## src/rtl/pe_dot_accum_sched.sv

```systemverilog
// Job sequencer for the PE dot-product datapath: gates chunk beats in, tracks pipeline latency, accumulates partial results.
// Optional saturating accumulate with sticky sat_flag port when PE_DOT_SCHED_SAT_EN is defined.
module pe_dot_accum_sched #(
  parameter int DOT_OUTPUT_WIDTH = 24,
  parameter int ACC_WIDTH        = 32,
  parameter int DP_LATENCY       = 4,
  parameter int CHUNK_W          = 8
) (
  input  logic                               clock,
  input  logic                               resetn,
  input  logic                               cmd_valid,
  output logic                               cmd_ready,
  input  logic [CHUNK_W-1:0]                 cmd_num_chunks,
  input  logic                               in_valid,
  output logic                               in_ready,
  output logic                               dp_issue,
  input  logic signed [DOT_OUTPUT_WIDTH-1:0] dp_result,
  output logic                               out_valid,
  input  logic                               out_ready,
  output logic signed [ACC_WIDTH-1:0]        out_data,
  output logic                               busy
`ifdef PE_DOT_SCHED_SAT_EN
  ,
  output logic                               sat_flag
`endif
);

  localparam logic [1:0] S_IDLE  = 2'd0;
  localparam logic [1:0] S_FEED  = 2'd1;
  localparam logic [1:0] S_DRAIN = 2'd2;
  localparam logic [1:0] S_OUT   = 2'd3;

  logic [1:0]                  state;
  logic [CHUNK_W-1:0]          num_chunks;
  logic [CHUNK_W-1:0]          issued_cnt;
  logic [CHUNK_W-1:0]          recv_cnt;
  logic [CHUNK_W-1:0]          issued_next;
  logic [CHUNK_W-1:0]          recv_next;
  logic [DP_LATENCY-1:0]       valid_pipe;
  logic                        tail;
  logic signed [ACC_WIDTH-1:0] acc;
  logic signed [ACC_WIDTH-1:0] acc_next;
  logic signed [ACC_WIDTH-1:0] dp_ext;
  logic signed [ACC_WIDTH-1:0] sum_wrap;
  logic                        sat;
  logic                        sat_next;

  assign cmd_ready = (state == S_IDLE);
  assign in_ready  = (state == S_FEED);
  assign dp_issue  = in_valid && in_ready;
  assign busy      = (state != S_IDLE);
  assign out_valid = (state == S_OUT);

  // A set tail bit marks the cycle on which dp_result belongs to an issued chunk.
  assign tail        = valid_pipe[DP_LATENCY-1];
  assign issued_next = issued_cnt + CHUNK_W'(1);
  assign recv_next   = recv_cnt + CHUNK_W'(1);
  assign dp_ext      = ACC_WIDTH'(dp_result);
  assign sum_wrap    = acc + dp_ext;

`ifdef PE_DOT_SCHED_SAT_EN
  localparam logic signed [ACC_WIDTH-1:0] ACC_MAX = {1'b0, {(ACC_WIDTH-1){1'b1}}};
  localparam logic signed [ACC_WIDTH-1:0] ACC_MIN = {1'b1, {(ACC_WIDTH-1){1'b0}}};

  assign sat_flag = sat;

  // NOTE: every variable gets a default at the top of always_comb so no path leaves it unassigned (no latch).
  always_comb begin
    acc_next = acc;
    sat_next = sat;
    if (!sat) begin
      // Overflow only when both operands share a sign and the sum's sign differs; once clamped, hold for the job.
      if ((acc[ACC_WIDTH-1] == dp_ext[ACC_WIDTH-1]) && (sum_wrap[ACC_WIDTH-1] != acc[ACC_WIDTH-1])) begin
        acc_next = acc[ACC_WIDTH-1] ? ACC_MIN : ACC_MAX;
        sat_next = 1'b1;
      end else begin
        acc_next = sum_wrap;
      end
    end
  end
`else
  always_comb begin
    acc_next = sum_wrap;
    sat_next = sat;
  end
`endif

  // NOTE: sequential state uses non-blocking assignments so every register samples pre-edge values.
  always_ff @(posedge clock or negedge resetn) begin
    if (!resetn) begin
      state      <= S_IDLE;
      num_chunks <= '0;
      issued_cnt <= '0;
      recv_cnt   <= '0;
      valid_pipe <= '0;
      acc        <= '0;
      out_data   <= '0;
      sat        <= 1'b0;
    end else begin
      valid_pipe <= (valid_pipe << 1) | DP_LATENCY'(dp_issue);
      case (state)
        S_IDLE: begin
          if (cmd_valid) begin
            num_chunks <= cmd_num_chunks;
            acc        <= '0;
            issued_cnt <= '0;
            recv_cnt   <= '0;
            sat        <= 1'b0;
            if (cmd_num_chunks == '0) begin
              out_data <= '0;
              state    <= S_OUT;
            end else begin
              state <= S_FEED;
            end
          end
        end
        S_FEED: begin
          if (dp_issue) begin
            issued_cnt <= issued_next;
            if (issued_next == num_chunks) state <= S_DRAIN;
          end
          if (tail) begin
            acc      <= acc_next;
            sat      <= sat_next;
            recv_cnt <= recv_next;
          end
        end
        S_DRAIN: begin
          if (tail) begin
            acc      <= acc_next;
            sat      <= sat_next;
            recv_cnt <= recv_next;
            if (recv_next == num_chunks) begin
              out_data <= acc_next;
              state    <= S_OUT;
            end
          end
        end
        S_OUT: begin
          if (out_ready) state <= S_IDLE;
        end
        default: state <= S_IDLE;
      endcase
    end
  end

endmodule
```

## config.mk

```make
export PLATFORM = asap7
export DESIGN_NAME = pe_dot_accum_sched
export DESIGN_NICKNAME = d
export VERILOG_FILES = /design/src/rtl/pe_dot_accum_sched.sv
export SDC_FILE = /design/constraint.sdc
export NUM_CORES = 1
export LEC_CHECK = 0
export BUFFER_PORTS_ARGS = -buffer_cell BUFx2_ASAP7_75t_R
export CAP_MARGIN = 15
export CORE_MARGIN = 1
export CORE_UTILIZATION = 35
export CORNER = WC
export CTS_CLUSTER_DIAMETER = 15
export CTS_CLUSTER_SIZE = 28
export DETAILED_ROUTE_END_ITERATION = 8
export PLACE_DENSITY_LB_ADDON = 0.2
export SYNTH_ARGS = -nofsm -noshare
export SYNTH_HDL_FRONTEND = slang
export SYNTH_SLANG_ARGS = --single-unit
```

## constraint.sdc

```tcl
# times in ps, capacitances in fF
create_clock -name clock -period 1160 [get_ports clock]
set_clock_uncertainty 20 [all_clocks]
set_input_delay 174 -clock clock [delete_from_list [all_inputs] [get_ports clock]]
set_output_delay 174 -clock clock [all_outputs]
set_load 1 [all_outputs]
```

; ---- Word-level counts from Yosys, hierarchy flattened
; Index checks and enable logic that the tools add are counted.
[word_totals]
in_bits = 37
elab_cells = 58
ff_bits = 94
[op_classes]
add_sub_neg = 3
muxes = 21
n_eq_ne = 13
n_reduce_logical = 13
bitwise = 1
[ops]
columns = cell, count
row1 = 2-to-1 mux 32 bit, 6
row2 = one-hot mux 32 bit (2 select lines), 2
row3 = adder 32 x 24 -> 32 bit, 1
row4 = one-hot mux 8 bit (2 select lines), 2
row5 = 2-to-1 mux 8 bit, 3
row6 = adder 8 x 1 -> 8 bit (second input constant), 2
row7 = equality test 8 bit, 2
row8 = 2-to-1 mux 2 bit, 7
row9 = != test 2 x 1 -> 1 bit (second input constant), 5
row10 = logical NOT 8 bit, 1
row11 = one-hot mux 2 bit (4 select lines), 1
row12 = nonzero test 2 bit, 4
row13 = != test 2 bit (second input constant), 3
row14 = AND reduction 3 bit, 2
row15 = AND reduction 6 bit, 1
row16 = AND reduction 5 bit, 1
row17 = equality test 2 bit (second input constant), 2
row18 = OR 4 x 1 -> 4 bit, 1
row19 = equality test 2 x 1 -> 1 bit (second input constant), 1
row20 = logical NOT 2 bit, 1
row21 = AND reduction 2 bit, 1
row22 = OR reduction 2 bit, 1
row23 = logical AND 1 bit, 1

; ---- Depth between registers and ports, before layout
; Gate-level depths: netlist of run 1.
[logic_depth]
depth_word = 5
mapped_depth = 12
mapped_depth_nobuf = 12

; ---- Least setup slack after synthesis of run 1
; Ideal clock, no wire load.
[synth_timing]
path_type = input-to-reg
startpoint = in dp_result[0]
endpoint = reg out_data[26]
setup_slack_ps = 494.5
cell_stages = 11
t_arrival_ps = 606.4
setup_ps = 39.2
n_path_buf = 0
cell_sequence = AND2x2 -> FAx1 -> INVx1 -> MAJx2 -> OA211x2 -> OA21x2 -> OA21x2 -> AOI221x1 -> XNOR2x2 -> XNOR2x2 -> OAI22x1
[synth_between]
elab_chain_cells = 4
[synth_lines]
columns = element, line
row1 = start: declaration, 17  ; input logic signed [DOT_OUTPUT_WIDTH-1:0] dp_result,
row2 = adder 32 x 24 -> 32 bit, 59  ; assign sum_wrap = acc + dp_ext;
row3 = 2-to-1 mux 32 bit, 133  ; if (recv_next == num_chunks) begin
row4 = 2-to-1 mux 32 bit, 129  ; if (tail) begin
row5 = one-hot mux 32 bit (2 select lines), 101  ; case (state)
row6 = end signal: assignment, 134  ; out_data <= acc_next;
row7 = end: declaration, 20  ; output logic signed [ACC_WIDTH-1:0] out_data,
; Every way passes these cells. The select of a mux whose other input is x is not followed.
; A chain may end at the register's enable or synchronous reset.

; ---- Worst setup path in the final report of run 1
[layout_timing]
startpoint = reg recv_cnt[0]
endpoint = reg out_data[21]
[layout_between]
elab_chain_cells = 4
[layout_lines]
columns = element, line
row1 = start: declaration, 36  ; logic [CHUNK_W-1:0] recv_cnt;
row2 = start signal: assignment, 125  ; recv_cnt <= recv_next;
row3 = start signal: assignment, 132  ; recv_cnt <= recv_next;
row4 = adder 8 x 1 -> 8 bit, 57  ; assign recv_next = recv_cnt + CHUNK_W'(1);
row5 = equality test 8 bit, 133
row6 = != test 2 bit (no source line), -
row7 = AND reduction 5 bit (no source line), -
; Every way passes these cells.

==> results.json, run 1 <==
{
  "rrSetupSlack_ps": 326,
  "tns_ps": 0,
  "root_buffer": "BUFx4",
  "ios": 74,
  "core_um2": 302,
  "period_share_pct": 71.9,
  "port_buffers": 73,
  "ys_seq_area_share_pct": 33.0,
  "syn_area_per_cell_um2": 0.134,
  "ys_types": 46,
  "synth.top_cell.area_share_pct": 33.0,
  "finalSetupViolations": 0,
  "cts_tree": "built",
  "die_w_um": 19.6,
  "cts_made_buffers": 9,
  "power.total_mw": 0.496,
  "post_cts_resized": 0,
  "leakage_nw": 1180,
  "dpl_worst_slack_ps": 327,
  "timing.rr.start": "recv_cnt[0]",
  "status": "finished, final reports clean",
  "wl_per_cell_um": 2.24,
  "critPathCaptureType": "flop",
  "p_clk_share_pct": 9.2,
  "fp-row-count": 64,
  "route.vias.total": 7770,
  "worst_slew_pin_slew_ps": 234,
  "synth_area_um2": 108,
  "final_cells": 1082,
  "p_sw_share_pct": 42.6,
  "viasPerCell": 7.18,
  "grt-ovfl-total": 0,
  "fillers": 1560,
  "whs_path_depth": 1,
  "final_max_slew_viol_count": 0,
  "first_pass_iters": 4,
  "gp_congestion": 0.572,
  "vdd_drop_max_uv": 839,
  "grt_max_degree": 60,
  "grt_pass1_vias": 7144,
  "yosys_register_bits": 94,
  "pwr-share-seq_pct": 28.5,
  "ctsHoldBuffers": 0,
  "fin_nets": 987,
  "clk_path_buf_depth": 2,
  "relSlewSlack_pct": 26.9,
  "yosysWarningCount": 1,
  "r2r-end": "out_data[21]",
  "yosys-top-cells-area": "DFFASRHQNx1, XNOR2x2, AO21x1",
  "p_int_mw": 0.284,
  "setup_ws_ps": 326,
  "finish.utilization_pct": 39.6,
  "placed_area_um2": 118,
  "p_sw_mw": 0.211,
  "wl_um": 2430,
  "setup.worst_path.class": "reg2reg",
  "hpwl_um": 1830,
  "yosys.area.top_type": "DFFASRHQNx1",
  "cts.htree.levels": 3,
  "synthCells": 804,
  "die_area_um2": 382,
  "use_m3_pct": 15.7,
  "ys.flop_type": "DFFASRHQNx1",
  "dp_cells": 1066,
  "critPathRequiredTime_ps": 1212,
  "grt_pass1_wl_um": 3780,
  "postCtsSetupBuffers": 0,
  "hold_class": "reg2reg",
  "use_m2_pct": 18.6,
  "final_cell_area_um2": 120,
  "ant_nets": 0,
  "cp-start-kind": "flop",
  "antennaDiodeCount": 0,
  "min-delay-start": "valid_pipe[1]",
  "crit_arrival_ps": 887,
  "cap_viol_max_count": 0,
  "max_freq_mhz": 1200,
  "fin_crit_ps": 834,
  "cts_sinks": 94,
  "hold_end": "valid_pipe[2]",
  "reg2reg_depth": 10,
  "track_usage_pct": 7.74,
  "area_delta_synth_final_pct": 11.1,
  "drtIter0Drc": 192,
  "insertion_delay_ps": 100,
  "m4_usage_pct": 1.62,
  "hold_viol_final": 0,
  "power.density_nw_per_um2": 4140,
  "die_h_um": 19.6,
  "comb_power_share_pct": 62.4,
  "initial_core_util_pct": 35.7,
  "hold_slack_ps": 47.1,
  "synthArstFlopShare_pct": 100,
  "cp-startpoint": "recv_cnt[0]",
  "clkTransAtPathRegs_ps": 45,
  "rsz0062_at_grt": "false",
  "drive_above_1_share_pct": 33.3,
  "crit_path_max_fanout": 37,
  "drcViolationCount": 0,
  "busiest_layer": "M2"
}
-- cell usage after synthesis, drive strengths merged, types with 2 or more instances --
library cell,count
OR2,22
OAI22,19
OA211,13
MAJ,6
NOR2,41
AND2,38
AOI211,6
OR5,3
AOI21,6
AO32,9
OR3,30
AO22,9
XOR2,18
NOR3,2
OAI21,37
DFFASRHQN,94
AND4,18
OA22,2
AO21,74
XNOR2,71
AOI221,2
AO31,5
AO221,7
INV,101
NAND2,20
AND5,4
BUF,38
OR4,9
AND3,51
OA21,40
-- layer usage --
| layer | vias to the layer above | wire [µm] | share of wire [%] |
|---|---|---|---|
| M6 | 0 | 0 | 0 |
| M7 | - | 0 | 0 |
| M1 | 2969 | - | - |
| M5 | 0 | 58 | 2.4 |
| M2 | 4445 | 1050 | 43 |
| M4 | 57 | 122 | 5.0 |
| M3 | 299 | 1200 | 49 |
-- flip-flops by register name, summed over array words and instances, names as in the netlist --
| name | flops |
|---|---|
| valid_pipe | 4 |
| acc | 32 |
| recv_cnt | 8 |
| out_data | 32 |
| state | 2 |
| issued_cnt | 8 |
| num_chunks | 8 |
-- cell families (layout without fill, tap and decap cells) --
| group | count (synthesis) | in the layout | synth area share, % |
|---|---|---|---|
| AND/OR/NAND/NOR | 239 | 239 | 20.3 |
| adder cells (fa/ha/maj) | 7 | 7 | 0.919 |
| AO/OA/AOI/OAI | 235 | 235 | 25.2 |
| XOR/XNOR | 89 | 89 | 13.2 |
| flip-flops | 94 | 94 | 33.0 |
| buffers and inverters | 139 | 196 | 7.22 |
| other | 1 | 94 | 0.0406 |
-- power groups by stage --
stage / Combinational (mW) / Sequential (mW) / Clock, mW
6_report: 0.309 / 0.141 / 0.0455
5_1_grt: 0.326 / 0.145 / 0.0488
4_1_cts: 0.311 / 0.142 / 0.0467
3_5_place_dp: 0.311 / 0.143 / 0
3_3_place_gp: 0.310 / 0.144 / 0
2_1_floorplan: 0.280 / 0.131 / 0
-- cell usage in the layout, fill, tap and decap left out, types with 38 or more instances in the layout --
cell type / count
NOR2x1: 39
AND2x2: 38
XNOR2x2: 70
AO21x1: 73
INVx1: 101
TIEHIx1: 94
OA21x2: 40
DFFASRHQNx1: 94
AND3x1: 51
BUFx2: 77
-- worst max-delay path by stage --
stage | endpoint | slack (ps) | cells after the start
detailed placement | out_data[16] | 327 | 10
global route | out_data[21] | 295 | 10
floorplan | out_data[26] | 494 | 11
CTS | out_data[21] | 319 | 10
global placement | out_data[15] | 337 | 10
finish | out_data[21] | 326 | 10
-- worst max-delay path, cell delays in order (launching register included) --
cell	delay, ps
DFFASRHQNx1	141
OR4x1	95
OR3x1	69
OR2x2	52
XNOR2x1	19
AND5x1	65
NOR2x2	27
NOR2x2	94
BUFx5	119
AND2x2	64
AO21x1	33
-- layout make-up --
cell class / count / area (µm²) / share of cell area [%]
clock buffers: 12 / 1.34 / 1.12
clock inverters: 4 / 0.365 / 0.304
inverters: 101 / 4.42 / 3.69
multi-input cells: 570 / 64.4 / 53.7
flip-flops and latches: 94 / 35.6 / 29.7
well taps: 128 / 3.73 / 3.11
tie cells: 94 / 4.11 / 3.43
repair buffers: 79 / 5.85 / 4.88
No activity file was read; power rests on OpenSTA's default activity.
==> inputs of run 2 (changes only) <==
- ABC_AREA: not set -> 1
- clock period: 1160 -> 700 ps (I/O delays scaled with it)
==> run 2 against run 1 <==
Net effect: clock power is 65% higher; count of clock-buffer cells in the layout is 1 lower; register-to-register slack worse by 250 ps; sequential share of layout area hardly changed; core utilization is 0.28 points higher; sequential power is 17% higher; final cell count is 3.1% higher; via count is 6.8% lower; maximum frequency is 33% higher; critical path type unchanged; critical endpoint is now out_data[17]; largest cell class unchanged.
==> results.json, run 2 <==
{
  "cap_viol_max_count": 0,
  "ys_seq_area_share_pct": 33.4,
  "drive_above_1_share_pct": 25.2,
  "tns_ps": 0,
  "crit_path_max_fanout": 33,
  "yosysWarningCount": 1,
  "setup.worst_path.class": "reg2reg",
  "fin_nets": 1021,
  "first_pass_iters": 3,
  "initial_core_util_pct": 35.5,
  "crit_arrival_ps": 676,
  "dp_cells": 1099,
  "power.density_nw_per_um2": 5450,
  "vdd_drop_max_uv": 1800,
  "hpwl_um": 1740,
  "hold_viol_final": 0,
  "syn_area_per_cell_um2": 0.129,
  "rsz0062_at_grt": "false",
  "fp-row-count": 64,
  "timing.rr.start": "recv_cnt[0]",
  "die_h_um": 19.5,
  "ys.flop_type": "DFFASRHQNx1",
  "wl_um": 2160,
  "synth_area_um2": 107,
  "finish.utilization_pct": 39.9,
  "ys_types": 32,
  "synthCells": 825,
  "dpl_worst_slack_ps": 84.4,
  "root_buffer": "BUFx4",
  "layout_common_cells": "INVx1, OAI21x1, DFFASRHQNx1, TIEHIx1, BUFx2",
  "final_max_slew_viol_count": 0,
  "fillers": 1627,
  "hold_class": "in2reg",
  "rrSetupSlack_ps": 71,
  "period_share_pct": 89.8,
  "grt_pass1_vias": 6863,
  "gp_congestion": 0.558,
  "cts_tree": "built",
  "placed_area_um2": 118,
  "grt_max_degree": 64,
  "leakage_nw": 1200,
  "track_usage_pct": 7.18,
  "yosys_register_bits": 94,
  "crit_chain": "INVx2 -> NAND2x2 -> NOR2x2 -> NAND2x2 -> NOR2x2 -> XOR2x2 -> XOR2x2 -> NAND2x2 -> NOR2x1 -> AOI21x1 -> BUFx5 -> OAI21x1 -> OAI21x1",
  "area_delta_synth_final_pct": 12.4,
  "critPathCaptureType": "flop",
  "yosys.area.top_type": "DFFASRHQNx1",
  "cts.htree.levels": 3,
  "min-delay-start": "cmd_num_chunks[0]",
  "reg2reg_depth": 13,
  "final_cell_area_um2": 120,
  "cpMostUsedCell": "NAND2x2",
  "hold_slack_ps": 13.6,
  "post_cts_resized": 0,
  "largestRegisters": "acc x32, out_data x32",
  "die_w_um": 19.5,
  "status": "finished, final reports clean",
  "max_freq_mhz": 1590,
  "cts_sinks": 94,
  "yosys-top-cells-area": "DFFASRHQNx1, OAI21x1, XOR2x2",
  "port_buffers": 73,
  "crit_slowest_cell": "DFFASRHQNx1",
  "hold_end": "num_chunks[0]",
  "worst_slew_pin_slew_ps": 188,
  "wl_per_cell_um": 1.94,
  "finalSetupViolations": 0,
  "grt-ovfl-total": 0,
  "final_common_cell": "INVx1",
  "power.total_mw": 0.654,
  "insertion_delay_ps": 101,
  "fin_crit_ps": 629,
  "slowest_delay_ps": 115,
  "grt_pass1_wl_um": 3480,
  "synth.top_cell.area_share_pct": 33.4,
  "synthArstFlopShare_pct": 100,
  "viasPerCell": 6.49,
  "drcViolationCount": 0,
  "critPathRequiredTime_ps": 747,
  "yosysMostFrequentCell": "INVx1",
  "yosys-top-cells-count": "INVx1, OAI21x1, DFFASRHQNx1, NOR2x1, NAND2x1",
  "setup_ws_ps": 71.2,
  "whs_path_depth": 2,
  "clkTransAtPathRegs_ps": 46,
  "die_area_um2": 379,
  "cp-start-kind": "flop",
  "relSlewSlack_pct": 41.2,
  "core_um2": 300,
  "route.vias.total": 7244,
  "cts_made_buffers": 9,
  "ant_nets": 0,
  "clk_path_buf_depth": 2,
  "drtIter0Drc": 123,
  "antennaDiodeCount": 0,
  "postCtsSetupBuffers": 0,
  "r2r-end": "out_data[17]",
  "ios": 74,
  "final_cells": 1116
}
-- run 2: changes by cell type after synthesis, sizes merged, moves of 27 or more --
cell,delta
OAI21,+62
INV,+60
NAND2,+47
XNOR2,-47
AND3,-39
AOI21,+37
XOR2,+32
AO21,-30
OA21,-29
OR3,-28
NOR2,+27
-- run 2: what timing repair did --
action / in CTS / in global routing
endpoints found under the hold margin: 8 / 0
hold buffers: 1 / 0
setup endpoints to repair: 0 / 0
-- run 2: worst max path at each step --
stage	from	endpoint	slack, ps
final	recv_cnt[0]	out_data[17]	71
after global routing	recv_cnt[0]	out_data[17]	43
after CTS	recv_cnt[0]	out_data[17]	76
after detailed placement	recv_cnt[0]	out_data[17]	84
after global placement	recv_cnt[0]	out_data[19]	93
after floorplan	recv_cnt[0]	out_data[1]	124
-- run 2: worst max-delay path, delay by kind of cell (launching register included) --
| kind | cells | cell delay [ps] |
|---|---|---|
| flops | 1 | 115 |
| buf+inv | 2 | 103 |
| simple gates | 6 | 161 |
| compound gates | 3 | 71 |
| xor+xnor | 2 | 104 |
-- run 2: routing by layer --
layer | wire, µm | part of all wire [%] | track usage, %
M5 | 62 | 2.9 | 2.07
M4 | 126 | 5.8 | 1.92
M6 | 0 | 0 | 0
M7 | 0 | 0 | 0
M2 | 946 | 44 | 17.2
M3 | 1030 | 47 | 13.9
-- run 2: area by class of cell --
class / count / area [µm²] / share of cell area [%]
Multi-Input combinational cell: 540 / 61.4 / 51.2
Sequential cell: 94 / 35.6 / 29.7
Inverter: 161 / 7.09 / 5.91
Timing Repair Buffer: 83 / 6.25 / 5.22
Tie cell: 94 / 4.11 / 3.43
Tap cell: 128 / 3.73 / 3.11
Clock buffer: 11 / 1.27 / 1.06
Clock inverter: 5 / 0.496 / 0.413
-- run 2: where the power goes --
group	total (mW)	switching, mW	internal (mW)
clock	0.0751	0.0459	0.0292
sequential	0.165	0.0320	0.133
combinational	0.414	0.240	0.173
-- run 2: logic make-up after synthesis --
logic type / synth area share, %
compound gates: 26.1
simple gates: 19.1
buf+inv: 9.03
flops: 33.4
xor+xnor: 11.1
fa+ha+maj: 1.18
other cells: 0.0410
==> inputs of run 3 (changes only) <==
- CORE_ASPECT_RATIO: not set -> 1.5
- CORE_MARGIN: 1 -> not set
==> run 3 against run 2 <==
Net effect: first-iteration DRC count down 36%; worst hold slack gained 6.4 ps; clock power shrank 0.8%; via count fell by 1.4%; die area up 0.38%; flip-flop and latch count is the same; largest power group unchanged; power rose by 0.34%; final cell count is 2.6% higher; critical path depth increased by 1; setup slack gained 6.5 ps.
==> results.json, run 3 (synthesized netlist as in run 2, its figures left out) <==
{
  "initial_core_util_pct": 35.7,
  "power.total_mw": 0.656,
  "ios": 74,
  "timing.rr.start": "recv_cnt[0]",
  "finalSetupViolations": 0,
  "use_m2_pct": 15.2,
  "antennaDiodeCount": 0,
  "area_delta_synth_final_pct": 13.3,
  "cap_viol_max_count": 0,
  "drcViolationCount": 0,
  "final_max_slew_viol_count": 0,
  "viasPerCell": 6.24,
  "port_buffers": 73,
  "wl_per_cell_um": 2.00,
  "crit_arrival_ps": 671,
  "ant_nets": 0,
  "grt_pass1_vias": 7037,
  "largestRegisters": "acc x32, out_data x32",
  "cts.htree.levels": 3,
  "reg2reg_depth": 14,
  "final_common_cell": "INVx1",
  "wl_um": 2290,
  "period_share_pct": 88.9,
  "critPathRequiredTime_ps": 749,
  "drtIter0Drc": 79,
  "rsz0062_at_grt": "false",
  "hold_class": "in2async",
  "postCtsSetupBuffers": 0,
  "first_pass_iters": 4,
  "cts_sinks": 94,
  "cts_tree": "built",
  "fp-row-count": 78,
  "route.vias.total": 7143,
  "tns_ps": 0,
  "crit_path_max_fanout": 20,
  "root_buffer": "BUFx4",
  "crit_slowest_cell": "DFFASRHQNx1",
  "vdd_drop_max_uv": 1530,
  "leakage_nw": 1200,
  "cts_made_buffers": 9,
  "clkTransAtPathRegs_ps": 45,
  "power.density_nw_per_um2": 5430,
  "worst_slew_pin_slew_ps": 223,
  "die_area_um2": 380,
  "status": "finished, final reports clean",
  "hpwl_um": 1850,
  "fin_crit_ps": 622,
  "m4_usage_pct": 2.25,
  "relSlewSlack_pct": 30.2,
  "setup.worst_path.class": "reg2reg",
  "hold_viol_final": 0,
  "layout_common_cells": "INVx1, OAI21x1, DFFASRHQNx1, TIEHIx1, BUFx2",
  "crit_chain": "INVx2 -> NAND2x2 -> NOR2x2 -> NAND2x2 -> NOR2x2 -> NAND3x2 -> INVx2 -> NAND2x1 -> AOI21x1 -> OR2x2 -> AOI21x1 -> BUFx3 -> OAI21x1 -> OAI21x1",
  "track_usage_pct": 7.66,
  "die_h_um": 23.4,
  "slowest_delay_ps": 116,
  "clk_path_buf_depth": 2,
  "rrSetupSlack_ps": 78,
  "die_w_um": 16.3,
  "critPathCaptureType": "flop",
  "core_um2": 299,
  "grt_pass1_wl_um": 3650,
  "hold_slack_ps": 20.0,
  "grt_max_degree": 59,
  "grt-ovfl-total": 0,
  "fin_nets": 1022,
  "cp-start-kind": "flop",
  "busiest_layer": "M3",
  "max_freq_mhz": 1610,
  "insertion_delay_ps": 103,
  "use_m3_pct": 17.3,
  "drive_above_1_share_pct": 25.3,
  "gp_congestion": 0.568,
  "r2r-end": "out_data[30]"
}
## run 3: cell types whose count changed in the layout (fill, tap and decap cells not counted)
cell | before | now
BUFx10 | 0 | 1
BUFx2 | 78 | 77
BUFx3 | 1 | 4
BUFx8 | 2 | 1
INVx8 | 1 | 0
## run 3: where the power goes
| group | leakage (nW) | switching [mW] | internal, mW |
|---|---|---|---|
| logic | 988 | 0.243 | 0.173 |
| clock network | 29.0 | 0.0445 | 0.0300 |
| registers | 186 | 0.0310 | 0.133 |
| total | 1200 | 0.319 | 0.336 |
## run 3: stage by stage
step / instances / instance area, µm² / setup WS (ps) / util, %
5_1_grt: 1145 / 121 / 45.7 / 40.4
3_5_place_dp: 1128 / 119 / 85.8 / 39.8
3_3_place_gp: 1128 / 119 / 93.4 / 39.8
4_1_cts: 1144 / 121 / 76.6 / 40.4
2_1_floorplan: 918 / 111 / 124 / -
6_report: 1145 / 121 / 77.7 / 40.4
## run 3: repair_timing
item / 4_1_cts / 5_1_grt
hold endpoints to repair: 0 / 1
gates resized for setup: 0 / 0
hold buffers: 0 / 1
## run 3: worst max-delay path, delay by kind of cell, from the launching register on
kind	cells	cell delay, ps
compound gates	4	94
simple gates	7	218
buf+inv	3	122
flops	1	116
## run 3: worst max path at each step
stage / start / end / slack, ps / cells past startpoint
final: recv_cnt[0] / out_data[30] / 78 / 14
after global routing: recv_cnt[0] / out_data[30] / 46 / 14
after CTS: recv_cnt[0] / out_data[25] / 77 / 14
after detailed placement: recv_cnt[0] / out_data[25] / 86 / 14
after global placement: recv_cnt[0] / out_data[30] / 93 / 13
after floorplan: recv_cnt[0] / out_data[1] / 124 / 13
## run 3: metal layers
metal	wire length, µm	vias up	share of wire [%]
M7	0	-	0
M4	139	46	6.1
M3	1280	212	56
M5	58	0	2.5
M1	-	2842	-
M6	0	0	0
M2	809	4043	35
## run 3: final cells by class
| class | count | area, µm² |
|---|---|---|
| Tie cell | 94 | 4.11 |
| Timing Repair Buffer | 84 | 6.37 |
| Inverter | 161 | 7.09 |
| Clock buffer | 12 | 1.37 |
| Clock inverter | 4 | 0.350 |
| Sequential cell | 94 | 35.6 |
| Fill cell | 1622 | 178 |
| Tap cell | 156 | 4.55 |
| Multi-Input combinational cell | 540 | 61.4 |
